[src/rtl/lsu_pkg.sv]
// Shared encodings for the load/store unit: op codes, FSM states, default memory size.
package lsu_pkg;

    localparam logic [1:0] OP_LOAD    = 2'b00;
    localparam logic [1:0] OP_STORE   = 2'b01;
    localparam logic [1:0] OP_COPY    = 2'b10;
    localparam logic [1:0] OP_ILLEGAL = 2'b11;

    localparam int LSU_MEM_DEPTH = 16;

    typedef enum logic [2:0] {
        ST_IDLE,
        ST_ACCESS,
        ST_CP_RD,
        ST_CP_WR,
        ST_RESP
    } lsu_state_t;

endpackage

[src/rtl/lsu_addr_gen.sv]
// Effective address (base + signed offset, wrapping) and range checks; purely combinational.
// Copy ends are evaluated one bit wider so a run crossing 2^ADDR_W cannot alias back in range.
module lsu_addr_gen #(
    parameter int ADDR_W    = 8,
    parameter int MEM_DEPTH = 16
) (
    input  logic [ADDR_W-1:0] i_base,
    input  logic [ADDR_W-1:0] i_offset,
    input  logic [ADDR_W-1:0] i_dst,
    input  logic [3:0]        i_len,
    output logic [ADDR_W-1:0] o_ea,
    output logic              o_ea_oob,
    output logic              o_copy_oob
);

    localparam logic [ADDR_W:0] LP_DEPTH = MEM_DEPTH[ADDR_W:0];

    logic [ADDR_W:0] w_len_x;
    logic [ADDR_W:0] w_src_end;
    logic [ADDR_W:0] w_dst_end;

    assign o_ea      = i_base + i_offset;
    assign w_len_x   = {{(ADDR_W-3){1'b0}}, i_len};
    assign w_src_end = {1'b0, o_ea} + w_len_x - 1'b1;
    assign w_dst_end = {1'b0, i_dst} + w_len_x - 1'b1;

    assign o_ea_oob   = {1'b0, o_ea} >= LP_DEPTH;
    assign o_copy_oob = (w_src_end >= LP_DEPTH) || (w_dst_end >= LP_DEPTH)
                     || ({1'b0, i_dst} >= LP_DEPTH);

endmodule

[src/rtl/load_store_unit.sv]
// Data-memory initiator: load/store in 2 cycles after accept, copy of N bytes in 2N+1, faults in 1.
// Accepts only in IDLE (req_ready); responses are a single unstalled strobe.
module load_store_unit
    import lsu_pkg::*;
#(
    parameter int ADDR_W    = 8,
    parameter int DATA_W    = 8,
    parameter int MEM_DEPTH = LSU_MEM_DEPTH
) (
    input  logic              clk,
    input  logic              rst,
    input  logic              req_valid,
    output logic              req_ready,
    input  logic [1:0]        req_op,
    input  logic [ADDR_W-1:0] req_base,
    input  logic [ADDR_W-1:0] req_offset,
    input  logic [DATA_W-1:0] req_wdata,
    input  logic [3:0]        req_len,
    output logic              resp_valid,
    output logic [DATA_W-1:0] resp_data,
    output logic              resp_fault,
    output logic              mem_read,
    output logic              mem_write,
    output logic [ADDR_W-1:0] mem_addr,
    output logic [DATA_W-1:0] mem_wdata,
    input  logic [DATA_W-1:0] mem_rdata
);

    lsu_state_t        r_state;
    lsu_state_t        w_next;
    logic [1:0]        r_op;
    logic [ADDR_W-1:0] r_ea;
    logic [ADDR_W-1:0] r_dst;
    logic [DATA_W-1:0] r_wdata;
    logic [DATA_W-1:0] r_buf;
    logic [DATA_W-1:0] r_resp_data;
    logic [3:0]        r_len;
    logic [3:0]        r_idx;
    logic              r_resp_fault;

    logic [ADDR_W-1:0] w_ea;
    logic [ADDR_W-1:0] w_dst;
    logic              w_ea_oob;
    logic              w_copy_oob;
    logic              w_accept;
    logic              w_fault;
    logic              w_last;

    assign w_dst    = ADDR_W'(req_wdata);
    assign w_accept = (r_state == ST_IDLE) && req_valid;
    assign w_last   = ({1'b0, r_idx} + 5'd1) == {1'b0, r_len};

    lsu_addr_gen #(
        .ADDR_W    (ADDR_W),
        .MEM_DEPTH (MEM_DEPTH)
    ) u_addr_gen (
        .i_base     (req_base),
        .i_offset   (req_offset),
        .i_dst      (w_dst),
        .i_len      (req_len),
        .o_ea       (w_ea),
        .o_ea_oob   (w_ea_oob),
        .o_copy_oob (w_copy_oob)
    );

    // A zero-length copy is never a fault, even if its base is out of range.
    always_comb begin
        w_fault = 1'b1;
        case (req_op)
            OP_LOAD, OP_STORE: w_fault = w_ea_oob;
            OP_COPY:           w_fault = (req_len != 4'd0) && w_copy_oob;
            default:           w_fault = 1'b1;
        endcase
    end

    always_ff @(posedge clk or posedge rst) begin
        if (rst) begin
            r_state <= ST_IDLE;
        end else begin
            r_state <= w_next;
        end
    end

    always_comb begin
        w_next = r_state;
        case (r_state)
            ST_IDLE: begin
                if (req_valid) begin
                    if (w_fault || (req_op == OP_COPY && req_len == 4'd0)) begin
                        w_next = ST_RESP;
                    end else if (req_op == OP_COPY) begin
                        w_next = ST_CP_RD;
                    end else begin
                        w_next = ST_ACCESS;
                    end
                end
            end
            ST_ACCESS: w_next = ST_RESP;
            ST_CP_RD:  w_next = ST_CP_WR;
            ST_CP_WR:  w_next = w_last ? ST_RESP : ST_CP_RD;
            ST_RESP:   w_next = ST_IDLE;
            default:   w_next = ST_IDLE;
        endcase
    end

    always_ff @(posedge clk or posedge rst) begin
        if (rst) begin
            r_op         <= 2'b00;
            r_ea         <= '0;
            r_dst        <= '0;
            r_wdata      <= '0;
            r_buf        <= '0;
            r_resp_data  <= '0;
            r_len        <= '0;
            r_idx        <= '0;
            r_resp_fault <= 1'b0;
        end else if (w_accept) begin
            r_op         <= req_op;
            r_ea         <= w_ea;
            r_dst        <= w_dst;
            r_wdata      <= req_wdata;
            r_buf        <= '0;
            r_resp_data  <= '0;
            r_len        <= req_len;
            r_idx        <= '0;
            r_resp_fault <= w_fault;
        end else begin
            case (r_state)
                ST_ACCESS: if (r_op == OP_LOAD) r_resp_data <= mem_rdata;
                ST_CP_RD:  r_buf <= mem_rdata;
                ST_CP_WR: begin
                    r_idx <= r_idx + 4'd1;
                    if (w_last) r_resp_data <= DATA_W'(r_len);
                end
                default: ;
            endcase
        end
    end

    always_comb begin
        req_ready  = 1'b0;
        resp_valid = 1'b0;
        resp_data  = '0;
        resp_fault = 1'b0;
        mem_read   = 1'b0;
        mem_write  = 1'b0;
        mem_addr   = '0;
        mem_wdata  = '0;
        case (r_state)
            ST_IDLE: req_ready = 1'b1;
            ST_ACCESS: begin
                mem_addr = r_ea;
                if (r_op == OP_LOAD) begin
                    mem_read = 1'b1;
                end else begin
                    mem_write = 1'b1;
                    mem_wdata = r_wdata;
                end
            end
            ST_CP_RD: begin
                mem_read = 1'b1;
                mem_addr = r_ea + ADDR_W'(r_idx);
            end
            ST_CP_WR: begin
                mem_write = 1'b1;
                mem_addr  = r_dst + ADDR_W'(r_idx);
                mem_wdata = r_buf;
            end
            ST_RESP: begin
                resp_valid = 1'b1;
                resp_data  = r_resp_data;
                resp_fault = r_resp_fault;
            end
            default: ;
        endcase
    end

endmodule

[config.mk]
export PLATFORM = ihp-sg13g2
export DESIGN_NAME = load_store_unit
export DESIGN_NICKNAME = d
export VERILOG_FILES = /design/src/rtl/lsu_pkg.sv /design/src/rtl/lsu_addr_gen.sv /design/src/rtl/load_store_unit.sv
export SDC_FILE = /design/constraint.sdc
export NUM_CORES = 1
export LEC_CHECK = 0
export BUFFER_PORTS_ARGS = -buffer_cell sg13g2_buf_2
export CAP_MARGIN = 20
export CORE_MARGIN = 35
export CORE_UTILIZATION = 60
export DETAILED_ROUTE_END_ITERATION = 7
export HOLD_SLACK_MARGIN = 0.03
export PLACE_DENSITY = 0.9
export SYNTH_ARGS = -nofsm -noshare
export SYNTH_HDL_FRONTEND = slang
export SYNTH_SLANG_ARGS = --single-unit
[constraint.sdc]
create_clock -name clk -period 3 [get_ports clk]
set_input_delay 0 -clock clk [delete_from_list [all_inputs] [get_ports clk]]
set_output_delay 0 -clock clk [all_outputs]
set_load 0.005 [all_outputs]
==> results_dict.tcl, run 1 <==
set metrics [dict create \
    wire_per_inst_um 27.2 \
    worst_slew_pin_slew_ps 394 \
    die_area_mm2 0.0304 \
    arrival_ps 2160 \
    cts_buffers 9 \
    synthFlopType "dfrbpq_1" \
    p_sw_mw 0.405 \
    critPathBufInv 2 \
    p_seq_share_pct 62.0 \
    reg2regPathDepth 7 \
    syn_avg_cell_area_um2 13.4 \
    layout-drive-gt1-share_pct 13.8 \
    path_clk_slew_ps 50 \
    slowest_delay_ps 300 \
    rows 26 \
    htree_num_levels 3 \
    grt_max_degree 9 \
    boundaryPins 70 \
    min_period_over_period_pct 71.9 \
    drv_fanout 0 \
    synthDistinctLibCells 32 \
    cp_cell_sequence "nand3b_1 -> buf_1 -> mux2_1 -> a221oi_1 -> a22oi_1 -> nand3_1 -> nand2_1 -> mux2_1 -> a21oi_1 -> buf_2" \
    final_area_mm2 0.00757 \
    dp_hpwl_um 12600 \
    post-route-drc-count 0 \
    fin_tns_setup_ps 0 \
    yosys.area.top_type "dfrbpq_1" \
    path_common_cell "mux2_1" \
    r2r-start "r_state[2]$_DFFE_PP0P_" \
    p_leak_nw 216 \
    antennaDiodeCount 0 \
    seq_area_frac_synth_pct 34.5 \
    grt_remaining_overflow 0 \
    vias 3909 \
    drtIter0Drc 278 \
    cp_slowest_cell "nand3b_1" \
    pwr-share-comb_pct 22.7 \
    clk_path_buf_depth 2 \
    rsz0062_at_grt "no" \
    cp-end-kind "output port" \
    r2r-end "r_resp_data[2]$_DFFE_PP0P_" \
    synth.net_count 527 \
    hold_violations 0 \
    post-cts-setup-buffers 0 \
    antenna_found_initial 0 \
    setup_violations 0 \
    cts.sinks 46 \
    finalMaxSlewViolations 0 \
    netlist.area_leader.share_pct 34.5 \
    core-area_mm2 0.0102 \
    final_nets 628 \
    crit_family "simple AND/OR/NAND/NOR gates" \
    netSwitchingFraction_pct 24.7 \
    fmax_mhz 463 \
    relSlewSlack_pct 84.3 \
    grt_pass1_vias 3724 \
    fin_crit_ps 2160 \
    start_util_pct 63.8 \
    viasPerCell 6.66 \
    drt_first_pass_iters 4 \
    criticalPathCategory "flop to output port" \
    area_growth_pct 16.0 \
    ys_ff_latch 46 \
    track_usage_pct 6.94 \
    grt_pass1_wl_um 24700 \
    taps 0 \
    intPower_mw 1.24 \
    port_buffers 69 \
    cts_tree "done" \
    place_congestion 0.532 \
    clock_latency_ps 230 \
    cp-start-kind "flop" \
    ir_drop_mv 2.57 \
    mappedNetlistArea_mm2 0.00653 \
    die_w_um 174 \
    cp_max_fo 8 \
    worstPathRequired_ps 3000 \
    cts_root_buf "buf_4" \
    clock_power_share_pct 15.3 \
    p_per_area_mw_per_mm2 217 \
    finalWirelength_um 16000 \
    drv_cap 0 \
    synth.area.top_cells "dfrbpq_1, nand2_1, o21ai_1, mux2_1, a21oi_1" \
    yosys_warnings 1 \
    synth_cells 486 \
    ant_nets 0 \
    skew_ps 7.17 \
    worst-r2r-setup-slack_ps 1380 \
    cts_resized 0 \
    die_h_um 174 \
    outcome "finished, final reports clean" \
    min_path_type "primary input to asynchronous set/reset pin" \
    dpl_cell_area_mm2 0.00702 \
]
[per-layer routing]
metal / wire length [um] / up-vias / share of wire [%] / track usage [%]
Metal1: - / 1906 / - / -
Metal2: 8350 / 1818 / 52 / 18.3
Metal3: 6460 / 185 / 40 / 9.89
Metal4: 1140 / 0 / 7.2 / 0.527
Metal5: 0 / - / 0 / 0
[logic make-up (layout without fill, tap and decap cells)]
kind of cell	count (synthesis)	count (layout)	synth area share, %
mux	22	22	6.12
compound gates	120	120	18.3
flops	46	46	34.5
buf+inv	64	165	7.84
simple gates	210	210	27.9
xor+xnor	24	24	5.34
[worst max-delay path by stage]
stage | startpoint | endpoint | slack [ps] | depth (start not counted)
detailed placement | r_state[2]$_DFFE_PP0P_ | mem_addr[6] | 1160 | 10
global placement | r_state[2]$_DFFE_PP0P_ | mem_addr[6] | 1280 | 10
global route | r_state[1]$_DFFE_PP0P_ | mem_addr[6] | 700 | 10
floorplan | r_state[1]$_DFFE_PP0P_ | mem_addr[7] | 1690 | 11
finish | r_state[2]$_DFFE_PP0P_ | mem_addr[6] | 840 | 10
CTS | r_state[2]$_DFFE_PP0P_ | mem_addr[6] | 880 | 10
[synth_stat cells, drive strengths merged (2+ instances only)]
| cell | instances |
|---|---|
| nand3 | 19 |
| nand3b | 7 |
| xnor2 | 19 |
| or2 | 5 |
| or4 | 3 |
| a221oi | 8 |
| nor4 | 5 |
| o21ai | 50 |
| nor2b | 5 |
| mux2 | 22 |
| buf | 34 |
| nand4 | 9 |
| nor2 | 24 |
| nor3 | 15 |
| a22oi | 14 |
| a21oi | 37 |
| nand2b | 5 |
| and2 | 24 |
| xor2 | 5 |
| nand2 | 82 |
| dfrbpq | 46 |
| or3 | 4 |
| inv | 30 |
| a21o | 11 |
| and4 | 2 |
[flip-flops by register name, indices dropped and copies added (netlist names)]
signal        cells
r_buf             8
r_resp_data       8
r_resp_fault      1
r_wdata           8
r_len             4
r_idx             4
r_op              2
r_ea              8
r_state           3
[repair_timing]
item                       CTS  global route
hold buffers                25             0
hold endpoints to repair    30             0
setup endpoints to repair    0             0
[power groups by stage]
stage / registers, mW / clock network (mW) / logic, mW
floorplan: 1.00 / 0 / 0.254
global placement: 1.02 / 0 / 0.327
detailed placement: 1.03 / 0 / 0.343
CTS: 1.02 / 0.253 / 0.365
global route: 1.03 / 0.278 / 0.408
finish: 1.02 / 0.252 / 0.373
[cell type report]
| type | count | area [um^2] |
|---|---|---|
| multi-input cells | 376 | 3760 |
| fillers | 468 | 2660 |
| repair buffers | 124 | 1250 |
| flip-flops and latches | 46 | 2250 |
| clock buffers | 9 | 131 |
| clock inverters | 2 | 10.9 |
| inverters | 30 | 163 |
[layout by cell type (no fill, tap or decap), drive strengths merged, types with 5 or more instances in the layout]
cell | synthesis | final
o21ai | 50 | 50
inv | 30 | 32
mux2 | 22 | 22
a221oi | 8 | 8
dfrbpq | 46 | 46
nand4 | 9 | 9
xor2 | 5 | 5
nor4 | 5 | 5
xnor2 | 19 | 19
nand2 | 82 | 82
a21o | 11 | 11
nor2b | 5 | 5
or2 | 5 | 5
nand3b | 7 | 7
buf | 34 | 108
a22oi | 14 | 14
dlygate4sd3 | 0 | 25
nor2 | 24 | 24
and2 | 24 | 24
nand2b | 5 | 5
nor3 | 15 | 15
nand3 | 19 | 19
a21oi | 37 | 37
[metrics by stage]
step / std cells / utilization [%] / setup slack (ps) / power [mW] / hold WS, ps
2_1_floorplan: 486 / - / 1690 / 1.25 / 95.6
3_3_place_gp: 551 / 68.6 / 1280 / 1.35 / 167
3_5_place_dp: 551 / 68.6 / 1160 / 1.37 / 183
4_1_cts: 587 / 74.0 / 882 / 1.64 / 73.8
5_1_grt: 587 / 74.0 / 700 / 1.71 / 81.6
6_report: 587 / 74.0 / 842 / 1.64 / 85.0
No activity file was read; power rests on OpenSTA's default activity.
==> inputs of run 2 (changes only) <==
Settings changed: CORE_UTILIZATION 60 to 52, PLACE_DENSITY 0.9 to 0.83.
Clock period 3 ns to 1.9 ns, I/O delays scaled along.
==> run 2 against run 1 <==
  * Total power rose by 57%
  * Worst setup slack worse by 740 ps
  * Sequential power rose by 58%
  * Die area increased by 9.1%
  * Critical path depth grew 1
  * Clock power is 53% higher
  * Combinational power grew 54%
  * Global-route usage is 0.85 points lower
  * Largest power group unchanged
==> results_dict.tcl, run 2 (synthesis gave the netlist of run 1 again) <==
set metrics [dict create \
    nFillCells 630 \
    rows 28 \
    drt_first_pass_iters 4 \
    clk_path_buf_depth 2 \
    min_period_over_period_pct 94.5 \
    cts_root_buf "buf_4" \
    antennaDiodeCount 0 \
    outcome "finished, final reports clean" \
    cp-end-kind "output port" \
    viasPerCell 6.39 \
    boundaryPins 70 \
    pre_cts_slack_ps 241 \
    skew_ps 6.61 \
    clock_latency_ps 230 \
    ant_nets 0 \
    wire_per_inst_um 26.1 \
    final_cell_mix "nand2_1, buf_2, o21ai_1" \
    grt_pass1_wl_um 24000 \
    path_clk_slew_ps 40 \
    p_per_area_mw_per_mm2 337 \
    htree_num_levels 3 \
    worst_slew_pin_slew_ps 348 \
    hold_violations 0 \
    post-route-drc-count 0 \
    relSlewSlack_pct 86.1 \
    fin_crit_ps 1790 \
    vias 3796 \
    area_growth_pct 16.9 \
    fmax_mhz 557 \
    track_usage_pct 6.09 \
    grt_max_degree 9 \
    grt_remaining_overflow 0 \
    cts_tree "done" \
    drtIter0Drc 255 \
    taps 0 \
    criticalPathCategory "flop to output port" \
    core-area_mm2 0.0118 \
    die_w_um 182 \
    dpl_cell_area_mm2 0.00707 \
    start_util_pct 55.2 \
    min_from "req_base[0]" \
    final_area_mm2 0.00763 \
    antenna_found_initial 0 \
    critPathLaunch "r_state[2]$_DFFE_PP0P_" \
    setup_violations 0 \
    drv_fanout 0 \
    die_h_um 182 \
    r2r-start "r_idx[1]$_DFFE_PP0P_" \
    arrival_ps 1790 \
    final_nets 635 \
    cp_max_fo 8 \
    ir_drop_mv 4.80 \
    port_buffers 69 \
    final_common_cell "nand2_1" \
    cp-start-kind "flop" \
    die_area_mm2 0.0331 \
    cts.sinks 46 \
    dp_hpwl_um 12500 \
    worstPathRequired_ps 1900 \
    p_leak_nw 305 \
    grt_pass1_vias 3641 \
    setup_ws_ps 105 \
    holdWs_ps 41.7 \
    drv_cap 0 \
    cts_buffers 9 \
    min_path_type "primary input to flop" \
    finalWirelength_um 15500 \
    layout-drive-gt1-share_pct 14.6 \
    finalMaxSlewViolations 0 \
    place_congestion 0.510 \
]
## run 2: path summary, 6_finish.rpt
check | endpoint | slack (ps) | cells past startpoint
worst max-delay path | mem_addr[6] | 110 | 11
worst min-delay path | r_ea[0]$_DFFE_PP0P_ | 40 | 3
worst max register to register | r_resp_data[1]$_DFFE_PP0P_ | 340 | 7
worst min register to register | r_buf[3]$_DFFE_PP0P_ | 300 | 2
max in group asynchronous | r_len[2]$_DFFE_PP0P_ | 1280 | 4
min in group asynchronous | r_wdata[5]$_DFFE_PP0P_ | 100 | 2
## run 2: cell type report
class	instances	area (um^2)	area share (%)
Multi-Input combinational cell	376	3760	49.3
Timing Repair Buffer	131	1310	17.1
Inverter	30	163	2.14
Clock inverter	2	10.9	0.143
Sequential cell	46	2260	29.6
Clock buffer	9	131	1.71
## run 2: worst max-delay path: stages, from the launching register on
cell and delay, ps:
dfrbpq_2 220, nand3b_1 130, buf_2 140, mux2_1 170
a221oi_1 210, a22oi_1 120, nand3_1 80, buf_4 110
nand2_1 70, mux2_1 140, a21oi_1 80, buf_2 100
## run 2: through the flow
step | TNS (ps) | instances | power [mW] | utilization (%)
final | 0 | 594 | 2.57 | 64.5
after global routing | -8.73 | 594 | 2.69 | 64.5
after CTS | 0 | 593 | 2.57 | 64.3
after detailed placement | 0 | 557 | 2.17 | 59.7
after global placement | 0 | 557 | 2.14 | 59.7
after floorplan | 0 | 486 | 1.98 | -
## run 2: power by group
group | switching [mW] | total (mW) | internal (mW)
registers | 0.103 | 1.61 | 1.51
clock network | 0.207 | 0.385 | 0.177
logic | 0.308 | 0.575 | 0.267
total | 0.619 | 2.57 | 1.95
## run 2: metal layers
metal,GRT usage [%],wire length (um),share of wire [%],up-vias
Metal1,-,-,-,1921
Metal2,16.3,8310,54,1702
Metal3,8.84,6290,41,171
Metal4,0,850,5.5,2
Metal5,0,28,0.18,-
## run 2: what timing repair did
item / CTS / global route
pin swaps: 1 / 3
gates resized for setup: 0 / 4
setup buffers: 1 / 1
hold endpoints to repair: 30 / 0
setup endpoints to repair: 1 / 5
hold buffers: 24 / 0
==> inputs of run 3 (changes only) <==
Settings changed: CORE_MARGIN 35 to 20, CORE_UTILIZATION 52 to 51, SYNTH_HIERARCHICAL set to 1.
==> run 3 against run 2 <==
  * Global-route usage rose by 1.9 points
  * Flip-flop and latch count did not move
  * First-iteration DRC count fell by 24%
  * Cell count fell by 13%
  * Clock-buffer cell count did not move
  * Combinational power rose to 2.5 times the previous value
  * Largest power group unchanged
  * Synthesized area fell by 9.5%
  * Fmax fell by 0.42%
  * Hold slack improved by 23 ps
  * Via count fell by 18%
  * Register-to-register slack got worse by 20 ps
==> results_dict.tcl, run 3 <==
set metrics [dict create \
    min_period_over_period_pct 94.9 \
    skew_ps 6.86 \
    synth.net_count 436 \
    cts_buffers 9 \
    taps 0 \
    seq_area_frac_synth_pct 38.1 \
    ant_nets 0 \
    boundaryPins 70 \
    path_clk_slew_ps 50 \
    port_buffers 69 \
    cp_max_fo 8 \
    grt_pass1_vias 3088 \
    slowest_delay_ps 270 \
    cp-end-kind "output port" \
    track_usage_pct 7.94 \
    criticalPathCategory "flop to output port" \
    grt_pass1_wl_um 19600 \
    cp_cell_sequence "buf_2 -> inv_1 -> nor2_2 -> a21oi_1 -> or3_1 -> a221oi_1 -> a21o_1 -> nand3_1 -> buf_2" \
    min_to "r_ea[0]$_DFFE_PP0P_" \
    ys_ff_latch 46 \
    layout-drive-gt1-share_pct 17.0 \
    relSlewSlack_pct 85.9 \
    r2r-end "r_resp_data[0]$_DFFE_PP0P_" \
    rows 27 \
    syn_avg_cell_area_um2 15.0 \
    fin_crit_ps 1800 \
    hold_violations 0 \
    synthFlopType "dfrbpq_1" \
    die_area_mm2 0.0218 \
    antennaDiodeCount 0 \
    worstPathRequired_ps 1900 \
    cts_tree "done" \
    hold-path-cell-count 3 \
    cp-start-kind "flop" \
    worst-r2r-setup-slack_ps 320 \
    r2r-start "r_state[0]$_DFFE_PP0P_" \
    holdWs_ps 64.6 \
    vias 3125 \
    grt_max_degree 9 \
    p_per_area_mw_per_mm2 560 \
    dpl.cell_count 483 \
    finalWirelength_um 12800 \
    synth_cells 395 \
    cts.sinks 46 \
    cts_root_buf "buf_4" \
    path_common_cell "buf_2" \
    post-route-drc-count 0 \
    ir_drop_mv 8.51 \
    crit_family "compound AO/OA/AOI/OAI gates" \
    worst_slew_pin_slew_ps 353 \
    clk_path_buf_depth 2 \
    yosys.area.top_type "dfrbpq_1" \
    reg2regPathDepth 8 \
    cp_slowest_cell "dfrbpq_1" \
    min_from "req_base[0]" \
    multiInputGateArea_mm2 0.00334 \
    grt_remaining_overflow 0 \
    drt_first_pass_iters 4 \
    drv_cap 0 \
    area_growth_pct 20.8 \
    setup_violations 0 \
    final_nets 560 \
    yosys_warnings 4 \
    netlist.area_leader.share_pct 38.1 \
    fmax_mhz 555 \
    dp_hpwl_um 10200 \
    die_h_um 148 \
    finalMaxSlewViolations 0 \
    place_congestion 0.525 \
    start_util_pct 54.1 \
    synth_most_common_cell "nand2_1" \
    core-area_mm2 0.0109 \
    synthDistinctLibCells 34 \
    drv_fanout 0 \
    netlist_top_cells_count "nand2_1, dfrbpq_1, mux2_1" \
    seq_area_mm2 0.00225 \
    power_mw 4.00 \
    htree_num_levels 3 \
    arrival_ps 1800 \
    nFillCells 567 \
    outcome "finished, final reports clean" \
    min_path_type "primary input to flop" \
    stdcell_count 519 \
    critPathBufInv 3 \
    wire_per_inst_um 24.7 \
    viasPerCell 6.02 \
    mappedNetlistArea_mm2 0.00591 \
    synth.area.top_cells "dfrbpq_1, mux2_1, nand2_1, xnor2_1, o21ai_1" \
    final_common_cell "buf_2" \
    final_cell_mix "buf_2, nand2_1, dfrbpq_1" \
    fin_tns_setup_ps 0 \
    drtIter0Drc 193 \
    clock_latency_ps 240 \
    antenna_found_initial 0 \
    die_w_um 148 \
    p_leak_nw 278 \
]
run 3: repair_timing:
| item | 4_1_cts | 5_1_grt |
|---|---|---|
| endpoints found under the hold margin | 26 | 0 |
| setup buffers | 2 | 1 |
| hold buffers | 22 | 0 |
| resized for setup | 0 | 2 |
| endpoints found under the setup margin | 1 | 4 |
| pin swaps | 1 | 1 |
run 3: where the power goes:
group          internal [mW]  total [mW]  switching (mW)
Clock                  0.177       0.384           0.207
Combinational          0.767        1.46           0.698
Sequential              1.91        2.15           0.240
Total                   2.85        4.00            1.14
run 3: cell families after synthesis:
group	share of synthesized area (%)
compound gates	14.8
xor+xnor	6.88
flops	38.1
mux	11.7
simple gates	23.2
buf+inv	5.25
run 3: routing by layer:
| metal | share of wire (%) | vias to the layer above | GRT usage, % | routed length [um] |
|---|---|---|---|---|
| Metal1 | - | 1652 | - | - |
| Metal4 | 2.4 | 2 | 0.0426 | 303 |
| Metal3 | 42 | 69 | 11.5 | 5410 |
| Metal2 | 55 | 1402 | 21.5 | 7120 |
| Metal5 | 0.078 | - | 0 | 10 |
run 3: area by class of cell:
| class | instances | area share [%] |
|---|---|---|
| clock buffers | 9 | 1.83 |
| clock inverters | 2 | 0.153 |
| inverters | 23 | 1.75 |
| multi-input cells | 310 | 46.9 |
| flip-flops and latches | 46 | 31.6 |
| repair buffers | 129 | 17.8 |
run 3: worst max-delay path by stage:
stage,startpoint,to,depth (start not counted)
floorplan,req_base[1],r_state[1]$_DFFE_PP0P_,11
global placement,req_base[1],r_state[1]$_DFFE_PP0P_,12
detailed placement,req_offset[0],r_state[1]$_DFFE_PP0P_,12
CTS,r_state[0]$_DFFE_PP0P_,mem_addr[6],9
global route,r_state[0]$_DFFE_PP0P_,mem_addr[6],10
finish,r_state[0]$_DFFE_PP0P_,mem_addr[6],9
run 3: worst reg2reg max path, stage delays in order, from the launching register on:
cell	delay [ps]
dfrbpq_1	270
buf_2	180
inv_1	120
nor2_2	130
buf_1	200
buf_1	210
nand2_1	90
a21oi_1	130
mux2_1	130
run 3: through the flow:
stage,setup WS [ps],cell area (um^2),util (%)
3_5_place_dp,150,6600,60.4
2_1_floorplan,408,5910,-
5_1_grt,-14.6,7140,65.3
4_1_cts,12.0,7130,65.2
3_3_place_gp,218,6600,60.4
6_report,97.4,7140,65.3
